`src/rtl/sub32_pipe.sv`:
```
// sub32_pipe: two-stage pipelined 32-bit subtractor (a + ~b + 1) with valid/ready handshakes.
//
// Stage 1 adds the low SPLIT bits and registers the partial difference, the carry into bit
// SPLIT, and the upper operand slices. Stage 2 finishes the upper bits with that carry and
// registers the full result. Outputs come straight from the stage-2 registers.
//
// Parameters:
//   SPLIT       stage-1/stage-2 bit boundary, multiple of 4 in 4..28 (default 16)
// Ports:
//   clk         clock, rising edge
//   rst         synchronous active-high reset
//   in_valid    operand pair offered
//   in_ready    operand pair accepted this cycle
//   in_a/in_b   minuend / subtrahend
//   out_valid   result presented
//   out_ready   consumer takes the result this cycle
//   out_diff    in_a - in_b modulo 2^32
//   out_borrow  1 iff in_a < in_b unsigned
//   out_eq/out_lt/out_ltu  equal, signed less-than, unsigned less-than
// Optional feature macro: SUB32_FLAGS_EN enables the out_eq/out_lt/out_ltu ports and logic.

module sub32_pipe #(
    parameter int unsigned SPLIT = 16
) (
    input  logic        clk,
    input  logic        rst,
    input  logic        in_valid,
    output logic        in_ready,
    input  logic [31:0] in_a,
    input  logic [31:0] in_b,
    output logic        out_valid,
    input  logic        out_ready,
    output logic [31:0] out_diff,
`ifdef SUB32_FLAGS_EN
    output logic        out_borrow,
    output logic        out_eq,
    output logic        out_lt,
    output logic        out_ltu
`else
    output logic        out_borrow
`endif
);

    localparam int unsigned HiW = 32 - SPLIT;

    // Stage 1 state
    logic             r_s1_valid;
    logic [SPLIT-1:0] r_s1_lo;
    logic             r_s1_carry;
    logic [HiW-1:0]   r_s1_a_hi;
    logic [HiW-1:0]   r_s1_b_hi;

    // Stage 2 state (drives the outputs)
    logic             r_s2_valid;
    logic [31:0]      r_s2_diff;
    logic             r_s2_borrow;

    logic             w_adv1;
    logic             w_adv2;
    logic             w_accept;
    logic [SPLIT:0]   w_lo_sum;
    logic [HiW:0]     w_hi_sum;
    logic [31:0]      w_diff;

    always_comb begin
        w_adv2   = !r_s2_valid || out_ready;
        w_adv1   = !r_s1_valid || w_adv2;
        // Gated by rst so an upstream never sees a handshake that reset will discard.
        in_ready = w_adv1 && !rst;
        w_accept = in_valid && in_ready;
    end

    // Low slice: the "+1" of two's-complement negation enters as the carry-in here.
    always_comb begin
        w_lo_sum = {1'b0, in_a[SPLIT-1:0]} + {1'b0, ~in_b[SPLIT-1:0]}
                 + {{SPLIT{1'b0}}, 1'b1};
    end

    // High slice finishes with the carry registered at the stage boundary.
    always_comb begin
        w_hi_sum = {1'b0, r_s1_a_hi} + {1'b0, ~r_s1_b_hi} + {{HiW{1'b0}}, r_s1_carry};
        w_diff   = {w_hi_sum[HiW-1:0], r_s1_lo};
    end

    always_ff @(posedge clk) begin
        if (rst) begin
            r_s1_valid <= 1'b0;
            r_s1_lo    <= '0;
            r_s1_carry <= 1'b0;
            r_s1_a_hi  <= '0;
            r_s1_b_hi  <= '0;
        end else if (w_adv1) begin
            r_s1_valid <= w_accept;
            if (w_accept) begin
                r_s1_lo    <= w_lo_sum[SPLIT-1:0];
                r_s1_carry <= w_lo_sum[SPLIT];
                r_s1_a_hi  <= in_a[31:SPLIT];
                r_s1_b_hi  <= in_b[31:SPLIT];
            end
        end
    end

    always_ff @(posedge clk) begin
        if (rst) begin
            r_s2_valid  <= 1'b0;
            r_s2_diff   <= '0;
            r_s2_borrow <= 1'b0;
        end else if (w_adv2) begin
            r_s2_valid <= r_s1_valid;
            if (r_s1_valid) begin
                r_s2_diff   <= w_diff;
                r_s2_borrow <= !w_hi_sum[HiW];
            end
        end
    end

    assign out_valid  = r_s2_valid;
    assign out_diff   = r_s2_diff;
    assign out_borrow = r_s2_borrow;

`ifdef SUB32_FLAGS_EN
    logic r_s2_eq;
    logic r_s2_lt;
    logic r_s2_ltu;
    logic w_ovf;

    // Signed overflow: operand signs differ and the result sign differs from the minuend.
    always_comb begin
        w_ovf = (r_s1_a_hi[HiW-1] ^ r_s1_b_hi[HiW-1]) && (w_diff[31] ^ r_s1_a_hi[HiW-1]);
    end

    always_ff @(posedge clk) begin
        if (rst) begin
            r_s2_eq  <= 1'b0;
            r_s2_lt  <= 1'b0;
            r_s2_ltu <= 1'b0;
        end else if (w_adv2 && r_s1_valid) begin
            r_s2_eq  <= (w_diff == 32'd0);
            r_s2_lt  <= w_diff[31] ^ w_ovf;
            r_s2_ltu <= !w_hi_sum[HiW];
        end
    end

    assign out_eq  = r_s2_eq;
    assign out_lt  = r_s2_lt;
    assign out_ltu = r_s2_ltu;
`endif

endmodule

```
`config.mk`:
```
export PLATFORM = asap7
export DESIGN_NAME = sub32_pipe
export DESIGN_NICKNAME = d
export VERILOG_FILES = /design/src/rtl/sub32_pipe.sv
export SDC_FILE = /design/constraint.sdc
export NUM_CORES = 1
export LEC_CHECK = 0
export ABC_AREA = 1
export ABC_CLOCK_PERIOD_IN_PS = 478
export BUFFER_PORTS_ARGS = -buffer_cell BUFx2_ASAP7_75t_R
export CAP_MARGIN = 20
export CORE_MARGIN = 2
export CORE_UTILIZATION = 60
export CORNER = BC
export CTS_CLUSTER_DIAMETER = 15
export DETAILED_ROUTE_END_ITERATION = 7
export MAX_ROUTING_LAYER = M5
export PLACE_DENSITY = 0.85
export SLEW_MARGIN = 15
export SYNTH_ARGS = -nofsm -noshare
export SYNTH_HDL_FRONTEND = slang
export SYNTH_SLANG_ARGS = --single-unit
```
`constraint.sdc`:
```
# times in ps, capacitances in fF
create_clock -name clk -period 478 [get_ports clk]
set_input_delay 95.6 -clock clk [delete_from_list [all_inputs] [get_ports clk]]
set_output_delay 95.6 -clock clk [all_outputs]
set_load 2 [all_outputs]
```
; ---- Word-level counts from Yosys, hierarchy flattened
; Cells that the tools add are included.
[word_totals]
regBits = 84
output_inout_bits = 35
[classes]
addsub = 4
bitwise = 2
n_reduce_logical = 10
[ops]
columns = cell, n
row1 = 16-bit by 16-bit adder with 17-bit output, 2
row2 = 16-bit NOT, 2
row3 = 17-bit by 1-bit adder with 17-bit output, 1
row4 = 17-bit by 1-bit adder with 17-bit output (second input constant), 1
row5 = 1-bit logical NOT, 4
row6 = 2-bit AND reduction, 2
row7 = 1-bit logical AND, 2
row8 = 1-bit logical OR, 2

; ---- Depth between registers and ports, before layout
; Gate-level depths: netlist (run 1).
[logic_depth]
ltp_word = 6
depth_mapped = 11
ltp_nobuf = 11

; ---- Least setup slack after synthesis (run 1)
; No wires, ideal clock.
[synth_path]
path_type = input-to-output
start = input rst
end = output in_ready
arrival_ps = 161.0
required_ps = 382.4
setup_slack_ps = 221.4
cell_stages = 3
path_cell_list = BUFx2 -> NOR2x2 -> BUFx2
[synth_between]
elab_chain_cells = 2
[synth_lines]
columns = element, line
row1 = "start, declared", 26  ; input logic rst,
row2 = 1-bit logical NOT, 69  ; in_ready = w_adv1 && !rst;
row3 = 1-bit logical AND, 69
row4 = "end, declared", 28  ; output logic in_ready,
; No other way between the ends.

; ---- Worst setup path after layout (run 1)
; Same ends and word-level chain as after synthesis.

==> results.toml, run 1 <==
[status]
status = "complete, no violations"

[synth]
synth-simple-area-share_pct = 18.6
synth_warnings = 1
synthAdderAreaFrac_pct = 1.79
synth_area_sq_um = 78.1
ys_seq_elements = 84
synthXorXnorAreaFrac_pct = 9.93
synth_top_area_share_pct = 31.4
ys_seq_area_share_pct = 31.4
syn_inst = 657
synth_compound_area_share_pct = 28.2
avgSynthCellArea_sq_um = 0.119
syn_nets = 728
synth_top_cell_by_area = "DFFHQNx1"
synthArstFlopShare_pct = 0
synth_comb_area_leader = "compound AO/OA/AOI/OAI gates"
yosys-top-cells-area = "DFFHQNx1 (31%), AOI21x1 (9.9%), INVx1 (6.6%)"
synth_flop_cell = "DFFHQNx1"
ys_types = 32

[timing]
fin_crit_sh_pct = 64.9
worst_slack_ps = 168
fin_setup_tns_ps = 0
slew_viol_final = 0
hold_viol_final = 0
rsz0062_at_grt = "no"
skew_ps = 3.06
slew_headroom_pct = 37.8
setup_viol = 0
worstMarginPinSlew_ps = 199
min_period_ps = 310
max_freq_mhz = 3220

[global_route]
grt_first_pass_wirelength_microns = 2450
grt.total_usage_pct = 10.0
grt_max_degree = 39
grt_pass1_vias = 5477
grt_overflow = 0

[worst_hold_path]
min_path_type = "reg -> reg"

[power]
p_sw_uw = 260
p_per_area_nw_per_um2 = 8690
p_comb_share_pct = 36.2
power_frac_seq_pct = 40.4
power_leakage_nw = 53.8
p_sw_share_pct = 34.0
p_int_uw = 503
power_uw = 763
clkPwrFrac_pct = 23.4
ir_drop_uv = 3170

[setup_path]
worst-endpoint-required_ps = 382
end_kind = "primary output"
worstPathMaxFanout = 28
criticalPathCategory = "in -> out"
r2r_setup_slack_ps = 232
cp.arrival_ps = 215
start_kind = "input port"

[job]
maxCapViolCount = 0

[placed_design]
place_ws_ps = 146
place.gp.congestion = 0.628
dpl-instance-area_sq_um = 86.0
port_buffers = 102
hpwl_microns = 1250

[routing]
ant_nets = 0
drc_errors = 0
totalWireLength_microns = 1480
drt_iter0_drc = 121
routedWlPerCell_microns = 1.77
num_vias = 5349
drt-pass1-iter-count = 4
vias_per_cell = 6.41

[die]
die_width_microns = 15.4
start_util_pct = 62.2
rows = 41
ioPinCount = 103
die_h_microns = 15.4
dieArea_sq_um = 237
core_sq_um = 126

[clock_tree]
clkTransAtPathRegs_ps = 20
cts_buffer_depth = 2
cts.sink_count = 84
cts.repair.resized = 0
holdBufCountCts = 0
htree_num_levels = 3
postCtsSetupBuffers = 0
root_buffer = "BUFx4"
cts_made_buffers = 9
cts_tree = "built"
clock_latency_ps = 48

[finish]
drive_gt1_share_pct = 34.0
fin_area_sq_um = 87.8
antenna_cells = 0
area_delta_synth_final_pct = 12.5
layout.nets = 818
flip-flops by register name, indices dropped and copies added, names as in the netlist:
signal and flops:
out_diff 32, r_s1_a_hi 16, r_s1_b_hi 16, r_s1_lo 16, out_borrow 1, out_valid 1, r_s1_carry 1, r_s1_valid 1
kinds of logic after synthesis:
kind of cell | count (synthesis)
AO/OA/AOI/OAI | 206
AND/OR/NAND/NOR | 157
buffers and inverters | 153
flip-flops | 84
XOR/XNOR | 48
adder cells (fa/ha/maj) | 9
routing by layer:
metal | GRT usage (%) | wire [microns] | vias to the layer above
M1 | - | - | 2266
M2 | 14.2 | 489 | 2749
M3 | 16.5 | 745 | 251
M4 | 3.02 | 133 | 83
M5 | 3.71 | 108 | 0
M6 | - | 0 | 0
M7 | - | 0 | -
layout by cell type (no fill, tap or decap):
cell type and instances:
AO22x1 2, BUFx24 1, NAND2x2 3, NOR3x1 1, NAND3x1 3, XOR2x2 25, OAI21x1 23, AND2x4 2
NOR2x1 51, INVx3 4, XNOR2x1 3, INVx5 1, AND3x1 20, OR2x2 4, XOR2x1 1, AO22x2 1
BUFx3 2, BUFx2 103, NOR2x2 4, AND2x2 15, FAx1 3, AOI22x1 1, XNOR2x2 19, OA211x2 1
OA21x2 46, AO21x1 48, INVx2 10, AO32x1 18, MAJx2 6, DFFHQNx1 84, AOI21x1 66, BUFx4 9
NAND2x1 54, INVx1 118
path summary, 6_finish.rpt:
path	endpoint	cells past startpoint	start
max	in_ready	3	rst
min	out_diff[11]	1	out_diff[11]
max reg2reg	r_s1_lo[9]	7	out_valid
min reg2reg	out_diff[11]	1	out_diff[11]
layout make-up:
type	instances	area, sq um
multi-input combinational	420	45.8
fill	673	37.7
sequential	84	24.5
timing repair buffer	104	7.61
inverter	128	5.74
tap	82	2.39
clock buffer	11	1.43
clock inverter	5	0.394
worst max-delay path, cell delays in order:
cell	delay, ps
BUFx2	40
NOR2x2	42
BUFx2	27
synthesized netlist by cell type (2+ instances only):
| cell type | instances |
|---|---|
| AND2x2 | 15 |
| AND2x4 | 2 |
| AND3x1 | 20 |
| AO21x1 | 48 |
| AO22x1 | 2 |
| AO32x1 | 18 |
| AOI21x1 | 66 |
| BUFx2 | 22 |
| DFFHQNx1 | 84 |
| FAx1 | 3 |
| INVx1 | 118 |
| INVx2 | 10 |
| MAJx2 | 6 |
| NAND2x1 | 54 |
| NAND2x2 | 3 |
| NAND3x1 | 3 |
| NOR2x1 | 51 |
| NOR2x2 | 4 |
| OA21x2 | 46 |
| OAI21x1 | 23 |
| OR2x2 | 4 |
| XNOR2x1 | 3 |
| XNOR2x2 | 19 |
| XOR2x2 | 25 |
per-stage QoR:
stage          cells  util (%)  hold slack, ps
2_1_floorplan    657         -            35.1
3_3_place_gp     818      68.5            36.0
3_5_place_dp     818      68.5            36.2
4_1_cts          834      70.0            36.3
5_1_grt          834      70.0            37.5
6_report         834      70.0            36.0
power by group through the flow:
| stage | Combinational [mW] | Clock [mW] | Sequential [mW] |
|---|---|---|---|
| detailed placement | 0.278 | 0 | 0.318 |
| global route | 0.290 | 0.185 | 0.310 |
| CTS | 0.278 | 0.179 | 0.309 |
| global placement | 0.274 | 0 | 0.318 |
| finish | 0.276 | 0.178 | 0.308 |
| floorplan | 0.236 | 0 | 0.317 |
(Power assumes the default switching activity.)
==> run 2: changes to the inputs <==
==> config.mk (replaced) <==
export PLATFORM = asap7
export DESIGN_NAME = sub32_pipe
export DESIGN_NICKNAME = d
export VERILOG_FILES = /design/src/rtl/sub32_pipe.sv
export SDC_FILE = /design/constraint.sdc
export NUM_CORES = 1
export LEC_CHECK = 0
export ABC_AREA = 0
export ABC_CLOCK_PERIOD_IN_PS = 260
export BUFFER_PORTS_ARGS = -buffer_cell BUFx2_ASAP7_75t_R
export CAP_MARGIN = 20
export CORE_MARGIN = 2
export CORE_UTILIZATION = 52
export CORNER = BC
export CTS_CLUSTER_DIAMETER = 15
export DETAILED_ROUTE_END_ITERATION = 7
export MAX_ROUTING_LAYER = M5
export PLACE_DENSITY = 0.79
export SLEW_MARGIN = 15
export SYNTH_ARGS = -nofsm -noshare
export SYNTH_HDL_FRONTEND = slang
export SYNTH_SLANG_ARGS = --single-unit
==> constraint.sdc (replaced) <==
# times in ps, capacitances in fF
create_clock -name clk -period 260 [get_ports clk]
set_input_delay 52 -clock clk [delete_from_list [all_inputs] [get_ports clk]]
set_output_delay 52 -clock clk [all_outputs]
set_load 2 [all_outputs]
==> results.toml, run 2 <==
[status]
status = "complete, no violations"

[routing]
num_vias = 5497
routedWlPerCell_microns = 1.92
ant_nets = 0
drc_errors = 0
totalWireLength_microns = 1530
drt_iter0_drc = 118
drt-pass1-iter-count = 4
vias_per_cell = 6.92

[timing]
hold_viol_final = 0
fin_setup_tns_ps = 0
setup_viol = 0
rsz0062_at_grt = "no"
slew_headroom_pct = 58.7
max_freq_mhz = 4010
skew_ps = 2.91
slew_viol_final = 0
fin_crit_sh_pct = 95.9
min_period_ps = 249
worstMarginPinSlew_ps = 132

[power]
power_mw = 1.48
p_sw_uw = 457
clkPwrFrac_pct = 24.1
p_comb_share_pct = 35.6
power_leakage_nw = 56.9
power_frac_seq_pct = 40.3
p_sw_share_pct = 30.9
p_per_area_nw_per_um2 = 16900
p_int_mw = 1.02
ir_drop_uv = 4690

[finish]
final_common_cell = "BUFx2"
fill_cells = 766
layout.nets = 772
antenna_cells = 0
largest_register_ffs = 32
mostFrequentLayoutCells = "BUFx2 (102), INVx1 (84), DFFHQNx1 (84)"
seq_area_sq_um = 24.5
multi_input_area_sq_um = 46.0
area_delta_synth_final_pct = 14.1
drive_gt1_share_pct = 48.6

[setup_path]
worst-endpoint-required_ps = 301
endpoint = "out_diff[26]"
startpoint = "r_s1_a_hi[0]"
start_kind = "register"
reg2reg_from = "r_s1_a_hi[0]"
r2r-end = "out_diff[26]"
criticalPathCategory = "reg -> reg"
reg2reg_depth = 9
end_kind = "register"
r2r_setup_slack_ps = 11
worstPathMaxFanout = 4
cp.arrival_ps = 290

[die]
die_width_microns = 16.1
start_util_pct = 53.5
core_sq_um = 143
ioPinCount = 103
dieArea_sq_um = 260
die_h_microns = 16.1
rows = 44

[global_route]
grt_overflow = 0
grt_pass1_vias = 5213
grt.total_usage_pct = 9.21
grt_first_pass_wirelength_microns = 2460
grt_max_degree = 46

[clock_tree]
cts_made_buffers = 9
cts.sink_count = 84
htree_num_levels = 3
cts_tree = "built"
cts_buffer_depth = 2
cts.repair.resized = 0
root_buffer = "BUFx4"
holdBufCountCts = 0
clkTransAtPathRegs_ps = 20
clock_latency_ps = 48

[synth]
syn_nets = 679
avgSynthCellArea_sq_um = 0.126
synth_warnings = 1
synth_top_area_share_pct = 32.0
yosys-top-cells-area = "DFFHQNx1 (32%), OA21x2 (6.8%), XNOR2x2 (6.7%)"
synth_area_sq_um = 76.5
yosys-top-cells-count = "DFFHQNx1 (84), INVx1 (84), OA21x2 (51)"
synthArstFlopShare_pct = 0
ys_types = 38
synth_flop_cell = "DFFHQNx1"
synth_top_cell_by_area = "DFFHQNx1"
ys_seq_area_share_pct = 32.0
syn_inst = 608
ys_seq_elements = 84

[placed_design]
place.gp.congestion = 0.592
hpwl_microns = 1240
port_buffers = 102

[job]
maxCapViolCount = 0

[worst_hold_path]
min_path_type = "in -> reg"
==> run 2: changes by cell type after synthesis, sizes merged, moves of 19 or more <==
cell,before,now
NOR2,55,11
OR3,0,31
NAND2,57,38
INV,128,86
AOI21,66,6
AO21,48,26
OA211,1,38
==> run 2: layout make-up <==
type | count | area share [%]
clock buffer | 12 | 1.95
clock inverter | 4 | 0.368
inverter | 86 | 4.34
multi-input combinational | 409 | 52.8
sequential | 84 | 28.1
tap | 88 | 2.94
timing repair buffer | 111 | 9.56
==> run 2: worst min-delay path by stage <==
| stage | from | endpoint | slack, ps | cells after the start |
|---|---|---|---|---|
| after floorplan | out_diff[28] | out_diff[28] | 42 | 2 |
| after global routing | in_b[29] | r_s1_b_hi[13] | 13 | 2 |
| after global placement | out_diff[28] | out_diff[28] | 44 | 2 |
| after detailed placement | out_diff[28] | out_diff[28] | 43 | 2 |
| after CTS | in_b[29] | r_s1_b_hi[13] | 15 | 2 |
| final | in_b[29] | r_s1_b_hi[13] | 16 | 2 |
==> run 2: cells by family after synthesis <==
kind of cell	after synthesis	share of synthesized area, %
adder cells (fa/ha/maj)	27	4.92
XOR/XNOR	50	10.5
flip-flops	84	32.0
AO/OA/AOI/OAI	174	25.9
buffers and inverters	115	7.78
AND/OR/NAND/NOR	158	18.9
==> run 2: timing repair <==
action / 4_1_cts / 5_1_grt
setup buffers: 0 / 0
endpoints found under the hold margin: 0 / 0
endpoints found under the setup margin: 0 / 1
==> run 2: worst max-delay path, cell delays in order (launching register included) <==
cell and delay [ps]:
DFFHQNx1 48, FAx1 27, INVx1 14, FAx1 25, MAJx2 23, MAJx2 20, AO22x1 20, AO221x1 29
AND4x1 23, OR3x1 12
==> run 2: through the flow <==
step	hold WS, ps	util, %	setup slack, ps	area, sq um	std cells
global placement	43.8	59.6	8.32	85.2	778
floorplan	41.8	-	15.6	76.5	608
detailed placement	43.3	59.6	4.79	85.2	778
finish	16.3	61.0	10.6	87.3	794
global route	12.9	61.0	2.27	87.3	794
CTS	14.7	61.0	6.87	87.3	794
==> run 2: metal layers <==
layer | share of wire (%) | vias up | track usage, % | routed length, microns
M1 | - | 2241 | - | -
M2 | 39 | 2870 | 15.5 | 598
M3 | 43 | 318 | 13.0 | 664
M4 | 12 | 68 | 3.11 | 177
M5 | 5.8 | 0 | 3.12 | 88
M6 | 0 | 0 | - | 0
M7 | 0 | - | - | 0
==> run 2: power groups by stage <==
| stage | sequential [mW] | combinational (mW) | clock (mW) |
|---|---|---|---|
| 5_1_grt | 0.597 | 0.549 | 0.371 |
| 3_3_place_gp | 0.611 | 0.521 | 0 |
| 2_1_floorplan | 0.606 | 0.444 | 0 |
| 6_report | 0.594 | 0.526 | 0.355 |
| 4_1_cts | 0.595 | 0.527 | 0.357 |
| 3_5_place_dp | 0.612 | 0.526 | 0 |
==> run 3: changes to the inputs <==
==> config.mk (replaced) <==
export PLATFORM = asap7
export DESIGN_NAME = sub32_pipe
export DESIGN_NICKNAME = d
export VERILOG_FILES = /design/src/rtl/sub32_pipe.sv
export SDC_FILE = /design/constraint.sdc
export NUM_CORES = 1
export LEC_CHECK = 0
export ABC_AREA = 1
export ABC_CLOCK_PERIOD_IN_PS = 295
export BUFFER_PORTS_ARGS = -buffer_cell BUFx2_ASAP7_75t_R
export CAP_MARGIN = 20
export CORE_MARGIN = 2
export CORE_UTILIZATION = 60
export CORNER = BC
export CTS_CLUSTER_DIAMETER = 15
export DETAILED_ROUTE_END_ITERATION = 7
export MAX_ROUTING_LAYER = M5
export PLACE_DENSITY = 0.85
export SKIP_LAST_GASP = 1
export SLEW_MARGIN = 15
export SYNTH_ARGS = -nofsm -noshare
export SYNTH_HDL_FRONTEND = slang
export SYNTH_SLANG_ARGS = --single-unit
==> constraint.sdc (replaced) <==
# times in ps, capacitances in fF
create_clock -name clk -period 295 [get_ports clk]
set_input_delay 59 -clock clk [delete_from_list [all_inputs] [get_ports clk]]
set_output_delay 59 -clock clk [all_outputs]
set_load 2 [all_outputs]
==> results.toml, run 3 (synthesized netlist as in run 1, its figures left out) <==
[routing]
ant_nets = 0
drt-pass1-iter-count = 4
wl_m2_microns = 500
routedWlPerCell_microns = 1.76
totalWireLength_microns = 1480
vias_per_cell = 6.44
num_vias = 5388
maxUsedRoutingLayer = "M5"
drt_iter0_drc = 85
m3_length_microns = 734
wl_m4_microns = 131
drc_errors = 0

[clock_tree]
cts_buffer_depth = 2
holdBufCountCts = 0
cts.sink_count = 84
root_buffer = "BUFx4"
cts.repair.resized = 0
htree_num_levels = 3
postCtsSetupBuffers = 0
clock_latency_ps = 49
cts_made_buffers = 9
cts_tree = "built"
clkTransAtPathRegs_ps = 21

[setup_path]
startpoint = "out_valid"
cp.arrival_ps = 289
r2r_setup_slack_ps = 46
reg2reg_depth = 7
worstPathMaxFanout = 33
criticalPathCategory = "reg -> reg"
reg2reg_from = "out_valid"
endpoint = "r_s1_b_hi[0]"
end_kind = "register"
start_kind = "register"
r2r-end = "r_s1_b_hi[0]"
worst-endpoint-required_ps = 335

[global_route]
grt_max_degree = 34
grt_first_pass_wirelength_microns = 2430
grt.total_usage_pct = 9.99
grt_pass1_vias = 5414
grt_overflow = 0

[timing]
hold_viol_final = 0
worstMarginPinSlew_ps = 85.4
max_freq_mhz = 4020
hold_ws_ps = 21.0
fin_setup_tns_ps = 0
slew_viol_final = 0
slew_headroom_pct = 73.3
fin_crit_sh_pct = 84.4
skew_ps = 3.39
setup_viol = 0
worst_slack_ps = 46.0
rsz0062_at_grt = "no"
min_period_ps = 249

[finish]
antenna_cells = 0
area_delta_synth_final_pct = 13.0
final_common_cell = "INVx1"
layout.nets = 821
mostFrequentLayoutCells = "INVx1 (118), BUFx2 (102), DFFHQNx1 (84)"
post-route-util_pct = 70.3
drive_gt1_share_pct = 34.3
largest_register_ffs = 32

[power]
ir_drop_uv = 4470
power_mw = 1.25
p_per_area_nw_per_um2 = 14200
power_leakage_nw = 54.2

[status]
status = "complete, no violations"

[die]
core_sq_um = 126
die_width_microns = 15.4
start_util_pct = 62.2
die_h_microns = 15.4
ioPinCount = 103
dieArea_sq_um = 237
rows = 41

[worst_hold_path]
min_path_type = "in -> reg"

[job]
maxCapViolCount = 0

[placed_design]
place_ws_ps = 28.0
hpwl_microns = 1250
place.gp.congestion = 0.613
port_buffers = 102
run 3: cell count changes in the layout (fill, tap and decap cells not counted), sizes merged, moves of 9 or more:
cell | before | now
AOI21 | 6 | 66
NOR2 | 11 | 55
INV | 90 | 133
OA211 | 38 | 1
OR3 | 31 | 0
AO21 | 26 | 48
NAND2 | 38 | 57
MAJ | 24 | 6
AO32 | 2 | 18
AND2 | 32 | 17
AND4 | 11 | 0
XNOR2 | 33 | 22
XOR2 | 17 | 26
run 3: cell type report:
class	instances	area, sq um
Timing Repair Buffer	107	7.87
Sequential cell	84	24.5
Clock inverter	5	0.496
Inverter	128	5.74
Tap cell	82	2.39
Fill cell	662	37.3
Multi-Input combinational cell	420	45.8
Clock buffer	11	1.47
run 3: worst max-delay path, cell delays in order (launching register included):
cell,delay (ps)
DFFHQNx1,46
NOR2x2,13
AND2x4,16
NOR2x2,19
AND2x4,38
INVx2,51
AND3x1,29
AO21x1,12
run 3: worst min path at each step:
stage | from | to | slack [ps] | depth (start not counted)
after floorplan | out_diff[0] | out_diff[0] | 35 | 1
after global placement | out_diff[15] | out_diff[15] | 36 | 1
after detailed placement | out_diff[15] | out_diff[15] | 36 | 1
after CTS | in_a[19] | r_s1_a_hi[3] | 20 | 2
after global routing | in_a[19] | r_s1_a_hi[3] | 19 | 2
final | in_a[19] | r_s1_a_hi[3] | 21 | 2
run 3: where the power goes:
part           internal, mW  switching, mW  leakage [nW]
registers             0.476         0.0240          13.6
logic                 0.207          0.240          39.0
clock network         0.139          0.166          1.62
run 3: routing by layer:
metal / GRT usage, % / vias to the layer above
M7: - / -
M2: 14.3 / 2786
M6: - / 0
M4: 2.60 / 78
M1: - / 2273
M3: 16.2 / 251
M5: 4.25 / 0
run 3: through the flow:
step	instances	cell area, sq um
6_report	837	88.2
4_1_cts	837	88.2
5_1_grt	837	88.2
2_1_floorplan	657	78.1
3_5_place_dp	821	86.3
3_3_place_gp	821	86.3
